This run uses the IHP SG13G2 PDK with a modified .lib file. The gates' delay, capacitance and power values were changed, so the results differ from those of the original IHP SG13G2. The other PDK files (.lef, .gds, wire RC) are unchanged.

==> src/rtl/gain_seq_pkg.sv <==
// Shared types and helpers for the PGA gain switch sequencer.
// Gain codes: bit1 drives stage-1 relay, bit0 drives stage-2 relay.
package gain_seq_pkg;

  typedef enum logic [1:0] {
    IDLE,
    STAGE2,
    SETTLE,
    HOLDOFF
  } seq_state_t;

  typedef logic [1:0] gain_code_t;

  localparam gain_code_t GAIN_MIN = 2'b00;

  // Lower of the two single-relay steps, so gain never overshoots mid-move
  function automatic gain_code_t intermediate_code(
    input gain_code_t cur,
    input gain_code_t tgt
  );
    gain_code_t a;
    gain_code_t b;
    a = {cur[1], tgt[0]};
    b = {tgt[1], cur[0]};
    return (a < b) ? a : b;
  endfunction

endpackage

==> src/rtl/seq_timer.sv <==
// Loadable down-counter; done is high while the count sits at zero.
// One instance is shared by the STAGE2, SETTLE and HOLDOFF states.
module seq_timer #(
  parameter int W = 8
) (
  input  logic         adc_clk,
  input  logic         rst_n,
  input  logic         load,
  input  logic [W-1:0] load_val,
  output logic         done
);

  logic [W-1:0] cnt;

  always_ff @(posedge adc_clk or negedge rst_n) begin
    if (!rst_n) begin
      cnt <= '0;
    end else if (load) begin
      cnt <= load_val;
    end else if (cnt != '0) begin
      cnt <= cnt - 1'b1;
    end
  end

  assign done = (cnt == '0);

endmodule

==> src/rtl/gain_switch_sequencer.sv <==
// Orders PGA relay changes, blanks ADC samples while settling,
// enforces a post-switch hold-off and an overload fast path to min gain.
import gain_seq_pkg::*;

module gain_switch_sequencer #(
  parameter int STEP_DELAY     = 200,
  parameter int SETTLE_CYCLES  = 2000,
  parameter int HOLDOFF_CYCLES = 256
) (
  input  logic        adc_clk,
  input  logic        rst_n,
  input  logic        req_valid,
  input  logic [1:0]  req_gain,
  output logic        req_ready,
  input  logic        force_min,
  input  logic [11:0] adc_data_in,
  input  logic        adc_valid_in,
  output logic [1:0]  gain_out,
  output logic [11:0] adc_data_out,
  output logic        adc_valid_out,
  output logic        settled,
  output logic        busy,
  output logic [15:0] switch_count
);

  localparam int MAX_SD =
    (STEP_DELAY > SETTLE_CYCLES) ? STEP_DELAY : SETTLE_CYCLES;
  localparam int MAX_P =
    (MAX_SD > HOLDOFF_CYCLES) ? MAX_SD : HOLDOFF_CYCLES;
  localparam int TW = (MAX_P > 1) ? $clog2(MAX_P) : 1;

  localparam logic [TW-1:0] LD_STEP   = TW'(STEP_DELAY - 1);
  localparam logic [TW-1:0] LD_SETTLE = TW'(SETTLE_CYCLES - 1);
  localparam logic [TW-1:0] LD_HOLD   = TW'(HOLDOFF_CYCLES - 1);

  seq_state_t state_q, state_d;
  gain_code_t gain_d;
  gain_code_t tgt_q, tgt_d;
  logic       abort_q, abort_d;
  logic       tmr_load;
  logic [TW-1:0] tmr_val;
  logic       tmr_done;
  logic       cnt_inc;
  logic       force_act;
  logic       accept;
  gain_code_t diff;

  seq_timer #(
    .W (TW)
  ) u_timer (
    .adc_clk  (adc_clk),
    .rst_n    (rst_n),
    .load     (tmr_load),
    .load_val (tmr_val),
    .done     (tmr_done)
  );

  assign req_ready = (state_q == IDLE) && !force_min;
  assign accept    = req_valid && req_ready;
  assign diff      = req_gain ^ gain_out;
  assign settled   = (state_q == IDLE) || (state_q == HOLDOFF);
  assign busy      = (state_q == STAGE2) || (state_q == SETTLE);

  // Overload also restarts settling at min gain if a move is in flight
  assign force_act = force_min &&
    ((gain_out != GAIN_MIN) || busy);

  always_comb begin
    state_d  = state_q;
    gain_d   = gain_out;
    tgt_d    = tgt_q;
    abort_d  = abort_q;
    tmr_load = 1'b0;
    tmr_val  = '0;
    cnt_inc  = 1'b0;
    if (force_act) begin
      gain_d   = GAIN_MIN;
      tgt_d    = GAIN_MIN;
      abort_d  = 1'b1;
      state_d  = SETTLE;
      tmr_load = 1'b1;
      tmr_val  = LD_SETTLE;
    end else begin
      unique case (state_q)
        IDLE: begin
          if (accept && diff != 2'b00) begin
            tgt_d    = req_gain;
            abort_d  = 1'b0;
            tmr_load = 1'b1;
            unique case (1'b1)
              (diff == 2'b11): begin
                gain_d  = intermediate_code(gain_out, req_gain);
                state_d = STAGE2;
                tmr_val = LD_STEP;
              end
              default: begin
                gain_d  = req_gain;
                state_d = SETTLE;
                tmr_val = LD_SETTLE;
              end
            endcase
          end
        end
        STAGE2: begin
          if (tmr_done) begin
            gain_d   = tgt_q;
            state_d  = SETTLE;
            tmr_load = 1'b1;
            tmr_val  = LD_SETTLE;
          end
        end
        SETTLE: begin
          if (tmr_done) begin
            cnt_inc  = !abort_q;
            state_d  = HOLDOFF;
            tmr_load = 1'b1;
            tmr_val  = LD_HOLD;
          end
        end
        HOLDOFF: begin
          if (tmr_done) begin
            state_d = IDLE;
          end
        end
        default: state_d = IDLE;
      endcase
    end
  end

  always_ff @(posedge adc_clk or negedge rst_n) begin
    if (!rst_n) begin
      state_q  <= IDLE;
      gain_out <= GAIN_MIN;
      tgt_q    <= GAIN_MIN;
      abort_q  <= 1'b0;
    end else begin
      state_q  <= state_d;
      gain_out <= gain_d;
      tgt_q    <= tgt_d;
      abort_q  <= abort_d;
    end
  end

  always_ff @(posedge adc_clk or negedge rst_n) begin
    if (!rst_n) begin
      switch_count <= '0;
    end else if (cnt_inc && switch_count != 16'hFFFF) begin
      switch_count <= switch_count + 16'd1;
    end
  end

  always_ff @(posedge adc_clk or negedge rst_n) begin
    if (!rst_n) begin
      adc_data_out  <= '0;
      adc_valid_out <= 1'b0;
    end else begin
      adc_data_out  <= adc_data_in;
      adc_valid_out <= adc_valid_in && settled;
    end
  end

endmodule

==> config.mk <==
export PLATFORM = ihp-sg13g2
export DESIGN_NAME = gain_switch_sequencer
export DESIGN_NICKNAME = d
export VERILOG_FILES = /design/src/rtl/gain_seq_pkg.sv /design/src/rtl/seq_timer.sv /design/src/rtl/gain_switch_sequencer.sv
export SDC_FILE = /design/constraint.sdc
export NUM_CORES = 1
export LEC_CHECK = 0
export ABC_CLOCK_PERIOD_IN_PS = 4690
export BUFFER_PORTS_ARGS = -buffer_cell sg13g2_buf_2
export CELL_PAD_IN_SITES_DETAIL_PLACEMENT = 1
export CELL_PAD_IN_SITES_GLOBAL_PLACEMENT = 1
export CORE_MARGIN = 25
export CORE_UTILIZATION = 48
export CTS_BUF_LIST = sg13g2_buf_8
export DETAILED_ROUTE_END_ITERATION = 12
export LIB_FILES = /design/modified/sg13g2_stdcell_typ_1p20V_25C.lib
export PLACE_DENSITY_LB_ADDON = 0.1
export SLEW_MARGIN = 20
export SYNTH_ARGS = -nofsm -noshare
export SYNTH_HDL_FRONTEND = slang
export SYNTH_HIERARCHICAL = 1
export SYNTH_SLANG_ARGS = --single-unit
==> constraint.sdc <==
create_clock -name adc_clk -period 4.69 [get_ports adc_clk]
set_input_delay 0.469 -clock adc_clk [delete_from_list [all_inputs] [get_ports adc_clk]]
set_output_delay 0.469 -clock adc_clk [all_outputs]
set_load 0.02 [all_outputs]
==> ihp-sg13g2_excerpts/config.mk <==
# Some lines of ihp-sg13g2/config.mk
# A value set with ?= is a default, which the design's own settings replace.
export DONT_USE_CELLS += \
sg13g2_lgcp_1 \
sg13g2_sighold \
sg13g2_slgcp_1 \
sg13g2_dfrbp_2
export CORE_MARGIN ?= 17.5
export PLACE_DENSITY ?= 0.65
export MIN_ROUTING_LAYER    ?= Metal2
export MAX_ROUTING_LAYER    ?= Metal5
==> ihp-sg13g2_excerpts/tech.lef <==
# Some lines of ihp-sg13g2/lef/sg13g2_tech.lef
LAYER Metal2
  TYPE ROUTING ;
  DIRECTION VERTICAL ;
  PITCH 0.48 ;
  WIDTH 0.20 ;
END Metal2
LAYER Metal3
  TYPE ROUTING ;
  DIRECTION HORIZONTAL ;
  PITCH 0.42 ;
  WIDTH 0.20 ;
END Metal3
LAYER Metal4
  TYPE ROUTING ;
  DIRECTION VERTICAL ;
  PITCH 0.48 ;
  WIDTH 0.20 ;
END Metal4
LAYER Metal5
  TYPE ROUTING ;
  DIRECTION HORIZONTAL ;
  PITCH 0.42 ;
  WIDTH 0.20 ;
END Metal5
# Some lines of ihp-sg13g2/lef/sg13g2_stdcell.lef
SITE CoreSite
  CLASS CORE ;
  SIZE 0.48 BY 3.78 ;
END CoreSite
==> ihp-sg13g2_excerpts/setRC.tcl <==
# Some lines of ihp-sg13g2/setRC.tcl
# Resistance in kohm and capacitance in pF, per um of wire. Final timing uses extracted values instead.
set_layer_rc -layer Metal2 -resistance 2.53519E-03 -capacitance 1.69121E-04
set_layer_rc -layer Metal3 -resistance 1.54329E-03 -capacitance 1.82832E-04
set_layer_rc -layer Metal4 -resistance 6.31424E-04 -capacitance 1.66454E-04
set_layer_rc -layer Metal5 -resistance 6.84051E-04 -capacitance 8.57431E-05
set_wire_rc -signal -resistance 2.07259E-03 -capacitance 1.73072E-04
set_wire_rc -clock -resistance 2.48603E-03 -capacitance 1.44812E-04
==> ihp-sg13g2_excerpts/modified/cells.lib <==
/* Modified .lib (not the original IHP SG13G2 values) */
/* Excerpt of the modified library that the flow read. Cells: for some kinds of gate, the type with
   the most total area after synthesis of the first run. Some cells of the worst setup path after
   synthesis of the first run are included. Delay tables are given for some arcs of that path, cut
   to the rows and columns near its slews and loads. Where several tables fit an arc's edges, the
   slowest sets its delay; tables that set no delay on this path are left out. Further tables are
   examples, with their first few index points only. Everything else is left out. */
/* /design/modified/sg13g2_stdcell_typ_1p20V_25C.lib (modified) */
library (sg13g2_stdcell_typ_1p20V_25C) {
  delay_model : table_lookup;
  capacitive_load_unit (1,pf);
  leakage_power_unit : "1pW";
  time_unit : "1ns";
  voltage_unit : "1V";
  nom_voltage : 1.2;
  power_lut_template (POWER_7x7ds1) {
    variable_1 : input_transition_time;
    variable_2 : total_output_net_capacitance;
  }
  lu_table_template (TIMING_DELAY_7x7ds1) {
    variable_1 : input_net_transition;
    variable_2 : total_output_net_capacitance;
  }
  power_lut_template (passive_POWER_7x1ds1) {
    variable_1 : input_transition_time;
  }
  cell (sg13g2_a21oi_1) {
    area : 9.072;
    cell_leakage_power : 124.78;
    pin (Y) {
      direction : "output";
      function : "!((A1*A2)+B1)";
      internal_power () {
        related_pin : "B1";
        rise_power (POWER_7x7ds1) {
          index_1 ("0.0186, 0.0966, 0.174");
          index_2 ("0.001, 0.0234");
          values ( \
            "0.00196225, 0.00235377", \
            "0.00191024, 0.00213601", \
            "0.00204499, 0.00206903" \
          );
        }
      }
    }
    pin (A1) {
      direction : "input";
      capacitance : 0.00337559;
      rise_capacitance : 0.00334423;
      fall_capacitance : 0.00340695;
    }
    pin (A2) {
      direction : "input";
      capacitance : 0.00341543;
      rise_capacitance : 0.00346732;
      fall_capacitance : 0.00336354;
    }
    pin (B1) {
      direction : "input";
      capacitance : 0.00322368;
      rise_capacitance : 0.00330266;
      fall_capacitance : 0.00314472;
    }
  }
  cell (sg13g2_a221oi_1) {
    area : 14.5152;
    pin (Y) {
      direction : "output";
      function : "!((A1*A2)+(B1*B2)+C1)";
      timing () {
        related_pin : "A2";
        timing_sense : negative_unate;
        timing_type : combinational;
        when : "(A1 * B1 * !B2 * !C1)";
        cell_rise (TIMING_DELAY_7x7ds1) {
          index_1 ("0.0186, 0.0966");
          index_2 ("0.001, 0.0234, 0.039");
          values ( \
            "0.116249, 0.311913, 0.446399", \
            "0.14591, 0.342807, 0.477495" \
          );
        }
      }
    }
    pin (A1) {
      direction : "input";
      capacitance : 0.00332254;
      rise_capacitance : 0.0032942;
      fall_capacitance : 0.00335087;
    }
    pin (A2) {
      direction : "input";
      capacitance : 0.00336277;
      rise_capacitance : 0.00341685;
      fall_capacitance : 0.00330869;
    }
    pin (B1) {
      direction : "input";
      capacitance : 0.00327547;
      rise_capacitance : 0.00326616;
      fall_capacitance : 0.00328479;
    }
    pin (B2) {
      direction : "input";
      capacitance : 0.00338306;
      rise_capacitance : 0.00345548;
      fall_capacitance : 0.00331065;
    }
    pin (C1) {
      direction : "input";
      capacitance : 0.00319861;
      rise_capacitance : 0.00328537;
      fall_capacitance : 0.00311184;
    }
  }
  cell (sg13g2_and2_1) {
    area : 9.072;
    cell_leakage_power : 173.389;
    pin (X) {
      direction : "output";
      function : "(A*B)";
      timing () {
        related_pin : "A";
        timing_sense : positive_unate;
        timing_type : combinational;
        cell_rise (TIMING_DELAY_7x7ds1) {
          index_1 ("0.0186, 0.0966");
          index_2 ("0.001, 0.0234");
          values ( \
            "0.0417674, 0.0851017", \
            "0.0620469, 0.105994" \
          );
        }
      }
    }
    pin (A) {
      direction : "input";
      capacitance : 0.00366129;
      rise_capacitance : 0.00366389;
      fall_capacitance : 0.00365867;
    }
    pin (B) {
      direction : "input";
      capacitance : 0.00365201;
      rise_capacitance : 0.00372888;
      fall_capacitance : 0.00357515;
    }
  }
  cell (sg13g2_buf_1) {
    area : 7.2576;
    cell_leakage_power : 91.5631;
    pin (X) {
      direction : "output";
      function : "A";
      timing () {
        related_pin : "A";
        timing_sense : positive_unate;
        timing_type : combinational;
        cell_fall (TIMING_DELAY_7x7ds1) {
          index_1 ("0.0966, 0.174, 0.3294");
          index_2 ("0.0234, 0.039");
          values ( \
            "0.127922, 0.159377", \
            "0.147118, 0.17867", \
            "0.17513, 0.206597" \
          );
        }
      }
    }
    pin (A) {
      direction : "input";
      capacitance : 0.00296504;
      rise_capacitance : 0.00300348;
      fall_capacitance : 0.00292661;
    }
  }
  cell (sg13g2_dfrbpq_1) {
    area : 48.9888;
    cell_leakage_power : 357.361;
    pin (Q) {
      direction : "output";
      function : "IQ";
      timing () {
        related_pin : "CLK";
        timing_sense : non_unate;
        timing_type : rising_edge;
        cell_rise (TIMING_DELAY_7x7ds1) {
          index_1 ("0.0186, 0.0966, 0.174");
          index_2 ("0.001, 0.0234, 0.039");
          values ( \
            "0.104729, 0.148443, 0.177464", \
            "0.129902, 0.174, 0.2031", \
            "0.1471, 0.191118, 0.22021" \
          );
        }
      }
    }
    pin (CLK) {
      direction : "input";
      capacitance : 0.00276968;
      rise_capacitance : 0.00296935;
      fall_capacitance : 0.00253673;
      internal_power () {
        rise_power (passive_POWER_7x1ds1) {
          index_1 ("0.0186, 0.0966");
          values ( \
            "0.0117096, 0.0113001" \
          );
        }
      }
    }
    pin (D) {
      direction : "input";
      capacitance : 0.00141962;
      rise_capacitance : 0.00140953;
      fall_capacitance : 0.00142972;
    }
    pin (RESET_B) {
      direction : "input";
      capacitance : 0.00508666;
      rise_capacitance : 0.00509659;
      fall_capacitance : 0.00507838;
    }
    ff (IQ,IQN) {
      clear : "RESET_B'";
      clocked_on : "CLK";
      next_state : "D";
    }
  }
  cell (sg13g2_inv_1) {
    area : 5.4432;
    cell_leakage_power : 51.6626;
    pin (Y) {
      direction : "output";
      function : "!(A)";
      timing () {
        related_pin : "A";
        timing_sense : negative_unate;
        timing_type : combinational;
        cell_rise (TIMING_DELAY_7x7ds1) {
          index_1 ("0.0186, 0.0966, 0.174");
          index_2 ("0.001, 0.0234, 0.039");
          values ( \
            "0.0180969, 0.0747093, 0.112761", \
            "0.0350534, 0.112094, 0.151661", \
            "0.0435242, 0.141706, 0.185889" \
          );
        }
      }
    }
    pin (A) {
      direction : "input";
      capacitance : 0.00338359;
      rise_capacitance : 0.00344466;
      fall_capacitance : 0.00332254;
    }
  }
  cell (sg13g2_mux2_1) {
    area : 18.144;
    cell_leakage_power : 152.73;
    pin (X) {
      direction : "output";
      function : "(!S*A0)+(S*A1)";
      timing () {
        related_pin : "A0";
        timing_sense : positive_unate;
        timing_type : combinational;
        cell_rise (TIMING_DELAY_7x7ds1) {
          index_1 ("0.0186, 0.0966");
          index_2 ("0.001, 0.0234");
          values ( \
            "0.0902045, 0.170837", \
            "0.130753, 0.211765" \
          );
        }
      }
    }
    pin (A0) {
      direction : "input";
      capacitance : 0.00280836;
      rise_capacitance : 0.00285124;
      fall_capacitance : 0.00276546;
    }
    pin (A1) {
      direction : "input";
      capacitance : 0.00291346;
      rise_capacitance : 0.00295617;
      fall_capacitance : 0.00287074;
    }
    pin (S) {
      direction : "input";
      capacitance : 0.00510081;
      rise_capacitance : 0.00514756;
      fall_capacitance : 0.00505407;
    }
  }
  cell (sg13g2_nand2_1) {
    area : 7.2576;
    cell_leakage_power : 80.4331;
    pin (Y) {
      direction : "output";
      function : "!(A*B)";
      timing () {
        related_pin : "A";
        timing_sense : negative_unate;
        timing_type : combinational;
        cell_fall (TIMING_DELAY_7x7ds1) {
          index_1 ("0.0966, 0.174");
          index_2 ("0.001, 0.0234");
          values ( \
            "0.0365225, 0.114263", \
            "0.0453832, 0.138827" \
          );
        }
      }
      internal_power () {
        related_pin : "B";
        rise_power (POWER_7x7ds1) {
          index_1 ("0.0186, 0.0966");
          index_2 ("0.001, 0.0234");
          values ( \
            "0.00249359, 0.0026822", \
            "0.00229858, 0.00250818" \
          );
        }
      }
    }
    pin (A) {
      direction : "input";
      capacitance : 0.00386715;
      rise_capacitance : 0.00392304;
      fall_capacitance : 0.00381125;
    }
    pin (B) {
      direction : "input";
      capacitance : 0.00399068;
      rise_capacitance : 0.00414868;
      fall_capacitance : 0.00383267;
    }
  }
  cell (sg13g2_nor2_1) {
    area : 7.2576;
    cell_leakage_power : 97.8497;
    pin (Y) {
      direction : "output";
      function : "!(A+B)";
    }
    pin (A) {
      direction : "input";
      capacitance : 0.00416573;
      rise_capacitance : 0.00412669;
      fall_capacitance : 0.00420478;
    }
    pin (B) {
      direction : "input";
      capacitance : 0.00399911;
      rise_capacitance : 0.00410009;
      fall_capacitance : 0.00389812;
    }
  }
  cell (sg13g2_nor4_1) {
    area : 10.8864;
    pin (Y) {
      direction : "output";
      function : "!(A+B+C+D)";
      timing () {
        related_pin : "B";
        timing_sense : negative_unate;
        timing_type : combinational;
        cell_rise (TIMING_DELAY_7x7ds1) {
          index_1 ("0.0966, 0.174");
          index_2 ("0.001, 0.0234, 0.039");
          values ( \
            "0.15372, 0.456641, 0.664381", \
            "0.172658, 0.480375, 0.688551" \
          );
        }
      }
    }
    pin (A) {
      direction : "input";
      capacitance : 0.00409185;
      rise_capacitance : 0.00404479;
      fall_capacitance : 0.00413889;
    }
    pin (B) {
      direction : "input";
      capacitance : 0.00411411;
      rise_capacitance : 0.0041016;
      fall_capacitance : 0.0041266;
    }
    pin (C) {
      direction : "input";
      capacitance : 0.00407209;
      rise_capacitance : 0.00409105;
      fall_capacitance : 0.00405312;
    }
    pin (D) {
      direction : "input";
      capacitance : 0.00388065;
      rise_capacitance : 0.00400651;
      fall_capacitance : 0.0037548;
    }
  }
  cell (sg13g2_o21ai_1) {
    area : 9.072;
    cell_leakage_power : 94.98;
    pin (Y) {
      direction : "output";
      function : "!((A1+A2)*B1)";
      timing () {
        related_pin : "A1";
        timing_sense : negative_unate;
        timing_type : combinational;
        cell_rise (TIMING_DELAY_7x7ds1) {
          index_1 ("0.0186, 0.0966, 0.174");
          index_2 ("0.001, 0.0234");
          values ( \
            "0.05481, 0.183374", \
            "0.0781856, 0.209946", \
            "0.0933849, 0.232687" \
          );
        }
      }
    }
    pin (A1) {
      direction : "input";
      capacitance : 0.00418072;
      rise_capacitance : 0.00429558;
      fall_capacitance : 0.00406586;
    }
    pin (A2) {
      direction : "input";
      capacitance : 0.00414234;
      rise_capacitance : 0.00437415;
      fall_capacitance : 0.00391054;
    }
    pin (B1) {
      direction : "input";
      capacitance : 0.00397994;
      rise_capacitance : 0.00409153;
      fall_capacitance : 0.00386835;
    }
  }
  cell (sg13g2_or2_1) {
    area : 9.072;
    cell_leakage_power : 82.7244;
    pin (X) {
      direction : "output";
      function : "(A+B)";
      timing () {
        related_pin : "A";
        timing_sense : positive_unate;
        timing_type : combinational;
        cell_rise (TIMING_DELAY_7x7ds1) {
          index_1 ("0.0186, 0.0966, 0.174");
          index_2 ("0.001, 0.0234, 0.039");
          values ( \
            "0.055803, 0.121118, 0.164116", \
            "0.0925951, 0.158428, 0.201479", \
            "0.116322, 0.183015, 0.226026" \
          );
        }
      }
    }
    pin (A) {
      direction : "input";
      capacitance : 0.00291312;
      rise_capacitance : 0.00290197;
      fall_capacitance : 0.00292426;
    }
    pin (B) {
      direction : "input";
      capacitance : 0.0027106;
      rise_capacitance : 0.00277177;
      fall_capacitance : 0.00264942;
    }
  }
  cell (sg13g2_xnor2_1) {
    area : 14.5152;
    cell_leakage_power : 157.761;
    pin (Y) {
      direction : "output";
      function : "!(A^B)";
      timing () {
        related_pin : "B";
        timing_sense : non_unate;
        timing_type : combinational;
        cell_rise (TIMING_DELAY_7x7ds1) {
          index_1 ("0.0186, 0.0966");
          index_2 ("0.001, 0.0234");
          values ( \
            "0.0372406, 0.142366", \
            "0.0595969, 0.170816" \
          );
        }
      }
    }
    pin (A) {
      direction : "input";
      capacitance : 0.00640884;
      rise_capacitance : 0.00644668;
      fall_capacitance : 0.006371;
    }
    pin (B) {
      direction : "input";
      capacitance : 0.00580067;
      rise_capacitance : 0.00582496;
      fall_capacitance : 0.00577639;
    }
  }
}
(results with the modified .lib)
# == Use of the excerpt's cells after synthesis of the first run ==
# synth_cell_usage
lib_cell,count,total_area_um2
dfrbpq_1,47,2302.5
nand2_1,22,159.7
a21oi_1,17,154.2
o21ai_1,17,154.2
xnor2_1,10,145.2
nor2_1,14,101.6
mux2_1,5,90.7
inv_1,11,59.9
and2_1,6,54.4
nor4_1,3,32.7
a221oi_1,2,29.0
or2_1,3,27.2
buf_1,3,21.8
other types (15),55,624.0
total,215,3957.1

# == Cell delays on the worst setup path before layout of the first run ==
# OpenSTA, ideal clock, no wires.
# synth_launch
kind,input -> register
port_arrival_ns,0.4690
# synth_arcs
lib_cell,arc,edges,input_slew_ns,load_cap_pF,arc_delay_ns
xnor2_1,B -> Y,fall -> rise,0.0000,0.0194,0.1172
nand2_1,A -> Y,rise -> fall,0.1507,0.0069,0.0660
a221oi_1,A2 -> Y,fall -> rise,0.0505,0.0212,0.3052
nand2_1,B -> Y,rise -> fall,0.3230,0.0256,0.1768
buf_1,A -> X,fall -> fall,0.1310,0.0385,0.1670
nor4_1,B -> Y,fall -> rise,0.1131,0.0030,0.1855
nand2b_1,A_N -> Y,rise -> rise,0.1340,0.0014,0.0668
# synth_path_end
arrival_ns,1.5534
t_required_ns,4.6122
path_slack_ns,3.0588

(results with the modified .lib)
==> results of run 1 <==
-- state kept, by name, indices dropped and copies added (netlist names) --
register	count
abort_q	1
gain_out	2
state_q	2
u_timer/cnt	11
switch_count	16
adc_valid_out	1
adc_data_out	12
tgt_q	2
-- how the worst max path moves through the flow --
stage,start,depth (start not counted),end,slack [ns]
final,u_timer/cnt[0],8,switch_count[13],2.81
after detailed placement,u_timer/cnt[0],8,switch_count[13],2.82
after global routing,u_timer/cnt[0],10,u_timer/cnt[2],2.62
after global placement,u_timer/cnt[0],8,switch_count[13],2.84
after floorplan,req_gain[0],7,u_timer/cnt[6],3.06
after CTS,u_timer/cnt[0],8,switch_count[13],2.82
-- layer usage --
| metal | part of all wire [%] | up-vias |
|---|---|---|
| Metal5 | 0 | - |
| Metal4 | 0.29 | 0 |
| Metal3 | 43 | 9 |
| Metal2 | 57 | 755 |
| Metal1 | - | 925 |
-- power breakdown --
group / internal [W] / switching, W / total [W]
Sequential: 0.000587 / 0.0000122 / 0.000599
Combinational: 0.0000276 / 0.0000335 / 0.0000611
Clock: 0.000157 / 0.000101 / 0.000258
Total: 0.000772 / 0.000147 / 0.000919
-- worst reg2reg max path, stage by stage, from the launching register on --
cell	delay, ns
dfrbpq_1	0.16
nor4_2	0.31
nand4_1	0.26
inv_1	0.19
nand3b_1	0.15
nand3b_1	0.21
nor4_2	0.33
nand3_1	0.11
xnor2_1	0.08
-- logic make-up after synthesis --
logic type | count (synthesis) | share of synthesized area [%]
simple gates | 91 | 21.4
flops | 47 | 58.2
compound gates | 44 | 10.9
xor+xnor | 14 | 5.14
buf+inv | 14 | 2.06
mux | 5 | 2.29
-- through the flow --
step / std cells / power (W) / instance area (um^2) / setup WS (ns)
after floorplan: 215 / 0.000638 / 3960 / 3.06
after global routing: 285 / 0.000950 / 4700 / 2.62
after CTS: 285 / 0.000926 / 4700 / 2.82
after detailed placement: 275 / 0.000665 / 4490 / 2.82
final: 285 / 0.000919 / 4700 / 2.81
after global placement: 275 / 0.000663 / 4490 / 2.84
-- cell type report --
type                       count  area share, %
clock inverter                 1          0.116
timing repair buffer          63           11.7
inverter                      11           1.27
sequential                    47           48.9
multi-input combinational    154           33.4
clock buffer                   9           4.51
-- cells in the final DEF, fill, tap and decap left out --
master,instances
buf_2,52
dfrbpq_1,47
nand2_1,22
a21oi_1,17
o21ai_1,17
nor2_1,14
inv_1,12
buf_1,11
xnor2_1,10
buf_8,9
nand3_1,8
nor2b_1,7
nand2b_1,7
and2_1,6
nor3_1,5
nand4_1,5
mux2_1,5
xor2_1,4
a21o_1,4
a22oi_1,4
or2_1,3
nor4_1,3
nor3_2,3
nand3b_1,2
a221oi_1,2
nor4_2,2
or2_2,1
and3_1,1
or4_2,1
or4_1,1
==> summary.md, run 1 <==
| Metric | Value |
|---|---|
| Status | `completed` |
| Vias in the first global route | `1882` |
| Post-DR wirelength/cell | `26.2 um` |
| CTS root buffer | `buf_8` |
| Initial core utilization | `50.4%` |
| Worst EP required | `4.77 ns` |
| Metal3 Resource Use GR | `8.69%` |
| RR Startpoint | `u_timer/cnt[0]` |
| Tap Cells | `0` |
| Register area | `between 2000 and 2500 um^2` |
| Count leader, synth | `dfrbpq_1` |
| CP max-delay cell | `nor4_2` |
| Synth area leader | `dfrbpq_1` |
| YS warnings | `4` |
| Measured slew at the worst slew-check pin | `0.377 ns` |
| R2R depth | `8` |
| IO Pins | `53` |
| Slew margin rel. | `85.0%` |
| Critical setup path kind | `flip-flop to flip-flop` |
| Hold/Removal Path Class | `flip-flop to flip-flop` |
| CTS resizes | `0` |
| First-pass GRT wire length | `11.7 mm` |
| Maximum vdd drop | `1.14 mV` |
| Avg Vias per Cell | `5.93` |
| Crit-path leading delay family | `simple AND/OR/NAND/NOR gates` |
| Nets | `305` |
| DR WL Metal4 | `22 um` |
| Fmax | `between 0.5 and 0.6 GHz` |
| Port Buf Inserts | `52` |
| Part of the cycle the worst path needs | `40.0%` |
| Pwr Density | `between 150 and 200 nW/um^2` |
| Netlist cell types | `28` |
| DR iter-0 viols | `107` |
| Setup bufs post-CTS | `0` |
| CP startpoint kind | `flip-flop` |
| Most frequent cells after synthesis | `dfrbpq_1 (47), nand2_1 (22), a21oi_1 (17), o21ai_1 (17), nor2_1 (14)` |
| Leak | `154 nW` |
| # rows | `23` |
| Hold_sp | `tgt_q[0]` |
| Routed WL | `roughly 7.5 mm` |
| Critical Path AT | `1.96 ns` |
| Clk_skew | `0.00288 ns` |
| CTS tree | `done` |
| Area growth syn-to-layout | `18.9%` |
| Unrepaired setup endpoints after global routing | `false` |
| Die width | `around 140 um` |
| GRT Metal2 Usage | `12.9%` |
| Core area | `7850 um^2` |
| First-pass DRT Iterations | `4` |
| Min Clock Period, post-route | `around 1.9 ns` |
| Detail Route Antenna Nets | `0` |
| Die height | `between 100 and 150 um` |
| Overflow after GRT | `0` |
| Hold_ws | `just over 0.2 ns` |
| Post-layout utilization of the core | `60.0%` |
| Die area | `19800 um^2` |
| Filler cells | `roughly 510` |
| GRT Max-Usage Layer | `Metal2` |
| Num CTS Buffers | `9` |
| Setup crit end kind | `flip-flop` |
| Seq/Total Area, Yosys | `just under 60%` |
| Pins Over Slew Limit | `0` |
| Setup TNS | `0 ns` |
| Clk sink count | `47` |
| Final Hold Violating Endpoints | `0` |
| Dpl hpwl | `a little under 6 mm` |
| DR WL Metal3 | `3.21 mm` |
| Max-fanout violation count | `0` |
| Final setup violation count | `0` |
| Worst-path clk slew | `around 0.030 ns` |
| Post-Syn Instances | `215` |
| Max-capacitance violation count | `0` |
| Hold EP | `tgt_q[0]` |
| Residual DRC | `0` |
| Worst-Skew Late Latency | `0.16 ns` |
| Hold Path Stages | `2` |
| Pin count of the biggest net entering global routing | `9` |
| Total Routing Usage GR | `5.28%` |
| Ys flop type | `dfrbpq_1` |
| WL Metal2 | `4.23 mm` |
| Initial antenna violation count | `0` |
| GRT Metal4 Usage | `0%` |
| Synth area leaders | `dfrbpq_1 (58%), nand2_1 (4.0%), a21oi_1 (3.9%)` |
| Worst path cell trace | `nor4_2, nand4_1, inv_1, nand3b_1, nand3b_1, nor4_2, nand3_1, xnor2_1` |
| Flops & latches, synth | `47` |
| Hold-fix buffer count after cts | `0` |
| CP max FO | `7` |
| Cell Area, Synth | `3960 um^2` |
| Slack of the worst reg-to-reg path | `2.81 ns` |
| Max clock buf depth | `2` |
| Via count | `1689` |
| Bufs and invs on worst path | `1` |
| Multi-input logic area | `1570 um^2` |
| Layout cell share with drive strength beyond 1 | `23.9%` |
| Max incr delay on CP | `0.33 ns` |
| Avg Inst Size Synth | `18.4 um^2` |
| H-tree lvl count | `3` |
| Net Count, Synth | `234` |
| Ant diodes | `0` |
| Post-synth top area share | `58.2%` |
| RePlAce Congestion | `0.539` |
| Worst reg2reg endpoint | `switch_count[13]` |
No activity file was read; power rests on OpenSTA's default activity.
==> run 2, diff against run 1 <==
Settings changed: ABC_AREA set to 1, ABC_CLOCK_PERIOD_IN_PS 4690 to 1630, CORE_UTILIZATION 48 to 39.
Clock period 4.69 ns to 1.63 ns, I/O delays scaled along.
(results with the modified .lib)
==> run 2 against run 1 <==
Effect of this change: die area rose by 20%; maximum frequency rose by 26%; core utilization fell by 12 points; first-iteration DRC count fell by 40%; clock skew fell by 0.0011 ns; sequential share of layout area fell by 3.7 points; global-route usage fell by 0.31 points; synthesized cell count rose by 30%; largest cell class unchanged; largest power group unchanged.
==> summary.md, run 2 <==
| Metric | Value |
|---|---|
| Net Count, Synth | `299 (was 234)` |
| RePlAce Congestion | `0.525 (was 0.539)` |
| Via count | `1931 (was 1689)` |
| Filler cells | `754 (was 508)` |
| H-tree lvl count | `3 (unchanged)` |
| Tap Cells | `0 (unchanged)` |
| YS warnings | `4 (unchanged)` |
| Area growth syn-to-layout | `19.4% (was 18.9%)` |
| Placed insts | `349 (was 275)` |
| CTS tree | `done (unchanged)` |
| Net Sw Frac | `26.1% (was 16.0%)` |
| Fmax | `0.674 GHz (was 0.533 GHz)` |
| Pins Over Slew Limit | `0 (unchanged)` |
| Status | `completed (unchanged)` |
| Fin cells | `363 (was 285)` |
| First-pass GRT wire length | `13.2 mm (was 11.7 mm)` |
| DR WL Metal4 | `40 um (was 22 um)` |
| CP max FO | `8 (was 7)` |
| Biggest register | `switch_count (unchanged)` |
| Vias in the first global route | `2097 (was 1882)` |
| Sw Pwr | `0.000988 W (was 0.000147 W)` |
| Worst-path clk slew | `0.03 ns (about the same)` |
| Initial core utilization | `40.3% (was 50.4%)` |
| Worst EP required | `1.72 ns (was 4.77 ns)` |
| Flops & latches, synth | `47 (unchanged)` |
| Slew margin rel. | `89.8% (was 85.0%)` |
| IO Pins | `53 (unchanged)` |
| Multi-input logic area | `1610 um^2 (was 1570 um^2)` |
| Part of the cycle the worst path needs | `91.0% (was 40.0%)` |
| Total Routing Usage GR | `4.97% (was 5.28%)` |
| # rows | `27 (was 23)` |
| Ys flop type | `dfrbpq_1 (unchanged)` |
| DR WL Metal3 | `3.78 mm (was 3.21 mm)` |
| Die area | `23900 um^2 (was 19800 um^2)` |
| Synth area leader | `dfrbpq_1 (unchanged)` |
| DR iter-0 viols | `64 (was 107)` |
| Netlist cell types | `24 (was 28)` |
| Largest regs | `switch_count: 16 flops, adc_data_out: 12 flops, u_timer/cnt: 11 flops (unchanged)` |
| Clk sink count | `47 (unchanged)` |
| Largest register FFs | `16 (unchanged)` |
| Min Clock Period, post-route | `1.48 ns (was 1.88 ns)` |
| Residual DRC | `0 (unchanged)` |
| Seq/Total Area, Yosys | `54.0% (was 58.2%)` |
| Most used cell, CP | `inv_2` |
| Port Buf Inserts | `52 (unchanged)` |
| Ant diodes | `0 (unchanged)` |
| Avg Inst Size Synth | `15.2 um^2 (was 18.4 um^2)` |
| CTS root buffer | `buf_8 (unchanged)` |
| Count leader, synth | `nand2_1 (was dfrbpq_1)` |
| Num CTS Buffers | `9 (unchanged)` |
| Routed WL | `8.37 mm (was 7.46 mm)` |
| Max incr delay on CP | `0.14 ns (was 0.33 ns)` |
| Overflow after GRT | `0 (unchanged)` |
| Internal power | `0.00279 W (was 0.000772 W)` |
| Setup crit end kind | `flip-flop (unchanged)` |
| Post-synth top area share | `54.0% (was 58.2%)` |
| Flop pwr share | `55.3% (was 65.2%)` |
| CP startpoint kind | `flip-flop (unchanged)` |
| Synth area leaders | `dfrbpq_1 (54%), nand2_1 (11%), inv_1 (4.9%) (was dfrbpq_1 (58%), nand2_1 (4.0%), a21oi_1 (3.9%))` |
| Post-DR wirelength/cell | `23.1 um (was 26.2 um)` |
| Hold Path Stages | `1 (was 2)` |
| Die height | `155 um (was 141 um)` |
| Critical Path AT | `1.57 ns (was 1.96 ns)` |
| Hold-fix buffer count after cts | `0 (unchanged)` |
| Post-Syn Instances | `280 (was 215)` |
| Worst-Skew Late Latency | `0.16 ns (about the same)` |
| Crit-path leading delay family | `simple AND/OR/NAND/NOR gates (unchanged)` |
| Commonest non-fill, non-tap cell in the layout | `nand2_1 (was buf_2)` |
| Comb pwr share | `24.8% (was 6.7%)` |
| Most frequent cells in the layout | `nand2_1 (67), buf_2 (60), dfrbpq_1 (47) (was buf_2 (52), dfrbpq_1 (47), nand2_1 (22))` |
| Hold/Removal Path Class | `input port to flip-flop (was flip-flop to flip-flop)` |
| Detail Route Antenna Nets | `0 (unchanged)` |
| Core area | `10600 um^2 (was 7850 um^2)` |
| Max-capacitance violation count | `0 (unchanged)` |
| Number of stages on the worst setup path | `16 (was 8)` |
| Avg Vias per Cell | `5.32 (was 5.93)` |
| Max-fanout violation count | `0 (unchanged)` |
| Leak | `265 nW (was 154 nW)` |
| Critical setup path kind | `flip-flop to flip-flop (unchanged)` |
| Final setup violation count | `0 (unchanged)` |
| CP max-delay cell | `dfrbpq_1 (was nor4_2)` |
| Pwr Density | `743 nW/um^2 (was 195 nW/um^2)` |
| Maximum vdd drop | `5.06 mV (was 1.14 mV)` |
| Setup TNS | `0 ns (unchanged)` |
| First-pass DRT Iterations | `4 (unchanged)` |
| Cell Area, Synth | `4260 um^2 (was 3960 um^2)` |
| Clock network power share | `19.8% (was 28.1%)` |
| Hold_ws | `0.0688 ns (was 0.204 ns)` |
| Pin count of the biggest net entering global routing | `9 (unchanged)` |
| Bufs and invs on worst path | `7 (was 1)` |
| Clk_skew | `0.00179 ns (was 0.00288 ns)` |
| Worst path cell trace | `inv_2, and3_1, nand4_1, inv_2, nand4_1, inv_2, nand3_1, inv_1, a21oi_1, nand2_1, inv_1, nand2_1, inv_2, buf_1, o21ai_1, and2_1 (was nor4_2, nand4_1, inv_1, nand3b_1, nand3b_1, nor4_2, nand3_1, xnor2_1)` |
| Final Hold Violating Endpoints | `0 (unchanged)` |
| WL Metal2 | `4.55 mm (was 4.23 mm)` |
| Max clock buf depth | `2 (unchanged)` |
| Register area | `2300 um^2 (unchanged)` |
| Measured slew at the worst slew-check pin | `0.257 ns (was 0.377 ns)` |
| Layout cell share with drive strength beyond 1 | `22.9% (was 23.9%)` |
| Initial antenna violation count | `0 (unchanged)` |
| Die width | `155 um (was 141 um)` |
| Final Power | `0.00378 W (was 0.000919 W)` |
| Nets | `383 (was 305)` |
| Most frequent cells after synthesis | `nand2_1 (67), dfrbpq_1 (47), inv_1 (38) (was dfrbpq_1 (47), nand2_1 (22), a21oi_1 (17), o21ai_1 (17), nor2_1 (14))` |
| Dpl hpwl | `6.60 mm (was 5.93 mm)` |
| R2R depth | `16 (was 8)` |
[run 2: cell count changes in the layout (fill, tap and decap cells not counted), sizes merged, moves of 5 or more]
cell and delta:
a21oi -8, and2 +7, buf +15, inv +38, mux2 -5, nand2 +46, nand3 +14, nor3 -6
nor4 -5
[run 2: final timing paths]
kind / startpoint / endpoint / slack, ns
worst max register to register: u_timer/cnt[0] / u_timer/cnt[4] / 0.15
worst max-delay path: u_timer/cnt[0] / u_timer/cnt[4] / 0.15
min in group asynchronous: rst_n / state_q[1] / 0.17
worst min-delay path: adc_data_in[8] / adc_data_out[8] / 0.07
max in group asynchronous: rst_n / switch_count[10] / 1.01
worst min register to register: tgt_q[0] / tgt_q[0] / 0.20
[run 2: area by class of cell]
type | count | area share [%]
Sequential cell | 47 | 45.3
Multi-Input combinational cell | 179 | 31.6
Timing Repair Buffer | 78 | 13.3
Inverter | 49 | 5.63
Clock buffer | 9 | 4.17
Clock inverter | 1 | 0.107
[run 2: what timing repair did]
action,CTS,global route
endpoints found under the setup margin,0,14
gates resized for setup,0,3
setup buffers,0,4
[run 2: metal layers]
layer / GRT usage [%] / vias to the layer above / part of all wire, %
Metal1: - / 1085 / -
Metal2: 12.5 / 838 / 54
Metal3: 7.88 / 8 / 45
Metal4: 0 / 0 / 0.48
Metal5: 0 / - / 0
[run 2: logic make-up after synthesis]
family	Yosys count	share of synthesized area, %
buffers and inverters	54	8.30
AO/OA/AOI/OAI	28	6.26
XOR/XNOR	15	5.11
AND/OR/NAND/NOR	136	26.3
flip-flops	47	54.0
[run 2: power by group through the flow]
stage               Combinational [W]  Sequential, W  Clock [W]
finish                       0.000939        0.00209   0.000750
global route                  0.00106        0.00211   0.000830
CTS                          0.000948        0.00209   0.000774
detailed placement           0.000942        0.00211          0
global placement             0.000936        0.00210          0
floorplan                    0.000644        0.00211          0
[run 2: metrics by stage]
| step | worst slack, ns | area, um^2 | util [%] |
|---|---|---|---|
| after floorplan | 0.177 | 4260 | - |
| after global placement | 0.144 | 4840 | 45.7 |
| after detailed placement | 0.0864 | 4840 | 45.7 |
| after CTS | 0.0782 | 5050 | 47.8 |
| after global routing | -0.00112 | 5090 | 48.1 |
| final | 0.147 | 5090 | 48.1 |
==> run 3, diff against run 2 <==
Settings changed: PLACE_DENSITY set to 0.82, PLACE_DENSITY_LB_ADDON 0.1 to not set.
(results with the modified .lib)
==> run 3 against run 2 <==
Effect of this change: total power increased by 0.33%; routed wire length increased by 1.0%; first-iteration DRC count increased by 58%; largest cell class unchanged; largest power group unchanged; critical endpoint is now switch_count[14].
==> summary.md, run 3 (synthesis gave the netlist of run 2 again) <==
| Metric | Value |
|---|---|
| Hold_sp | `adc_data_in[3] (was adc_data_in[8])` |
| Worst EP required | `1.72 ns (about the same)` |
| First-pass GRT wire length | `13.2 mm (about the same)` |
| Slack of the worst reg-to-reg path | `0.15 ns (about the same)` |
| Hold/Removal Path Class | `input port to flip-flop (unchanged)` |
| Worst path cell trace | `inv_2, and3_1, nand4_1, inv_2, nand4_1, inv_2, nand3_1, inv_1, nand3_1, inv_1, nand2_1, nor2_2, buf_2, nand4_1, and2_1 (was inv_2, and3_1, nand4_1, inv_2, nand4_1, inv_2, nand3_1, inv_1, a21oi_1, nand2_1, inv_1, nand2_1, inv_2, buf_1, o21ai_1, and2_1)` |
| Num CTS Buffers | `9 (unchanged)` |
| Pwr Density | `749 nW/um^2 (was 743 nW/um^2)` |
| Via count | `1971 (was 1931)` |
| Overflow after GRT | `0 (unchanged)` |
| Total Routing Usage GR | `4.97% (about the same)` |
| Die height | `155 um (unchanged)` |
| Vias in the first global route | `2077 (was 2097)` |
| Die width | `155 um (unchanged)` |
| Commonest non-fill, non-tap cell in the layout | `nand2_1 (unchanged)` |
| Port Buf Inserts | `52 (unchanged)` |
| CP max FO | `4 (was 8)` |
| Clk sink count | `47 (unchanged)` |
| Post-DR wirelength/cell | `23.5 um (was 23.1 um)` |
| Final setup violation count | `0 (unchanged)` |
| Hold EP | `adc_data_out[3] (was adc_data_out[8])` |
| Final Hold Violating Endpoints | `0 (unchanged)` |
| Max-capacitance violation count | `0 (unchanged)` |
| Largest regs | `switch_count: 16 flops, adc_data_out: 12 flops, u_timer/cnt: 11 flops (unchanged)` |
| Max clock buf depth | `2 (unchanged)` |
| Max-fanout violation count | `0 (unchanged)` |
| Max incr delay on CP | `0.15 ns (was 0.14 ns)` |
| Hold-fix buffer count after cts | `0 (unchanged)` |
| Status | `completed (unchanged)` |
| Layout cell share with drive strength beyond 1 | `22.5% (was 22.9%)` |
| Ant diodes | `0 (unchanged)` |
| Nets | `380 (was 383)` |
| Fin cells | `360 (was 363)` |
| CTS root buffer | `buf_8 (unchanged)` |
| RR Startpoint | `u_timer/cnt[0] (unchanged)` |
| Residual DRC | `0 (unchanged)` |
| Setup crit end kind | `flip-flop (unchanged)` |
| Tap Cells | `0 (unchanged)` |
| Hold Path Stages | `1 (unchanged)` |
| Worst-Skew Late Latency | `0.17 ns (was 0.16 ns)` |
| Slew margin rel. | `87.9% (was 89.8%)` |
| Area growth syn-to-layout | `18.8% (was 19.4%)` |
| H-tree lvl count | `3 (unchanged)` |
| Part of the cycle the worst path needs | `90.8% (was 91.0%)` |
| DR iter-0 viols | `101 (was 64)` |
| Core area | `10600 um^2 (unchanged)` |
| # rows | `27 (unchanged)` |
| Maximum vdd drop | `8.09 mV (was 5.06 mV)` |
| CP startpoint kind | `flip-flop (unchanged)` |
| Setup TNS | `0 ns (unchanged)` |
| Most frequent cells in the layout | `nand2_1 (66), buf_2 (57), dfrbpq_1 (47) (was nand2_1 (67), buf_2 (60), dfrbpq_1 (47))` |
| Critical setup path kind | `flip-flop to flip-flop (unchanged)` |
| IO Pins | `53 (unchanged)` |
| Worst-path clk slew | `0.03 ns (about the same)` |
| R2R depth | `15 (was 16)` |
| Worst reg2reg endpoint | `switch_count[14] (was u_timer/cnt[4])` |
| Clk_skew | `0.00547 ns (was 0.00179 ns)` |
| Largest register FFs | `16 (unchanged)` |
| Fmax | `0.676 GHz (was 0.674 GHz)` |
| Detail Route Antenna Nets | `0 (unchanged)` |
| RePlAce Congestion | `0.521 (was 0.525)` |
| Routed WL | `8.46 mm (was 8.37 mm)` |
| Avg Vias per Cell | `5.48 (was 5.32)` |
| CTS tree | `done (unchanged)` |
| Biggest register | `switch_count (unchanged)` |
| Initial antenna violation count | `0 (unchanged)` |
| First-pass DRT Iterations | `4 (unchanged)` |
| Dpl hpwl | `6.83 mm (was 6.60 mm)` |
| Critical Path AT | `1.57 ns (about the same)` |
| Leak | `264 nW (was 265 nW)` |
| Measured slew at the worst slew-check pin | `0.304 ns (was 0.257 ns)` |
| Initial core utilization | `40.3% (unchanged)` |
| Die area | `23900 um^2 (unchanged)` |
| Min Clock Period, post-route | `1.48 ns (about the same)` |
| Post-layout utilization of the core | `47.9% (was 48.1%)` |
| Unrepaired setup endpoints after global routing | `false` |
| Pin count of the biggest net entering global routing | `9 (unchanged)` |
| Placed insts | `349 (unchanged)` |
| CP max-delay cell | `nor2_2 (was dfrbpq_1)` |
| Pins Over Slew Limit | `0 (unchanged)` |
run 3: changes by cell type in the layout (fill, tap and decap cells not counted), sizes merged:
cell / previous run / this run
buf: 87 / 84
run 3: critical path, delay by kind of cell, from the launching register on:
family | cells | cell delay [ns]
flip-flops | 1 | 0.14
AND/OR/NAND/NOR | 9 | 0.87
buffers and inverters | 6 | 0.41
run 3: routing by layer:
layer / wire (um) / GRT usage (%) / up-vias
Metal5: 0 / 0 / -
Metal1: - / - / 1078
Metal4: 77 / 0 / 0
Metal2: 4690 / 13.0 / 873
Metal3: 3690 / 7.54 / 20
run 3: worst max-delay path by stage:
stage / from / end / slack, ns
CTS: u_timer/cnt[0] / switch_count[8] / 0.11
detailed placement: u_timer/cnt[0] / switch_count[8] / 0.11
global placement: u_timer/cnt[0] / switch_count[7] / 0.17
floorplan: u_timer/cnt[0] / switch_count[10] / 0.18
global route: u_timer/cnt[0] / switch_count[10] / 0.001
finish: u_timer/cnt[0] / switch_count[14] / 0.15
run 3: layout make-up:
cell class,instances,area [um^2]
timing repair buffer,75,648
multi-input combinational,179,1610
clock inverter,1,5.44
clock buffer,9,212
fill,764,5520
sequential,47,2300
inverter,49,287
run 3: timing repair:
item,CTS,global route
setup buffers,0,1
hold endpoints to repair,0,0
endpoints found under the setup margin,0,17
resized for setup,0,5
run 3: stage by stage:
step                total power (W)  hold WS, ns  instance area [um^2]  setup WS, ns
floorplan                   0.00275        0.184                  4260         0.177
global placement            0.00303        0.192                  4830         0.173
detailed placement          0.00306        0.202                  4830         0.114
CTS                         0.00382       0.0559                  5050         0.106
global route                0.00399       0.0443                  5060       0.00114
finish                      0.00379       0.0667                  5060         0.151
run 3: power by group:
group	internal (W)	total, W	switching, W
Clock	0.000452	0.000753	0.000301
Combinational	0.000363	0.000951	0.000588
Sequential	0.00198	0.00209	0.000112
Total	0.00279	0.00379	0.00100
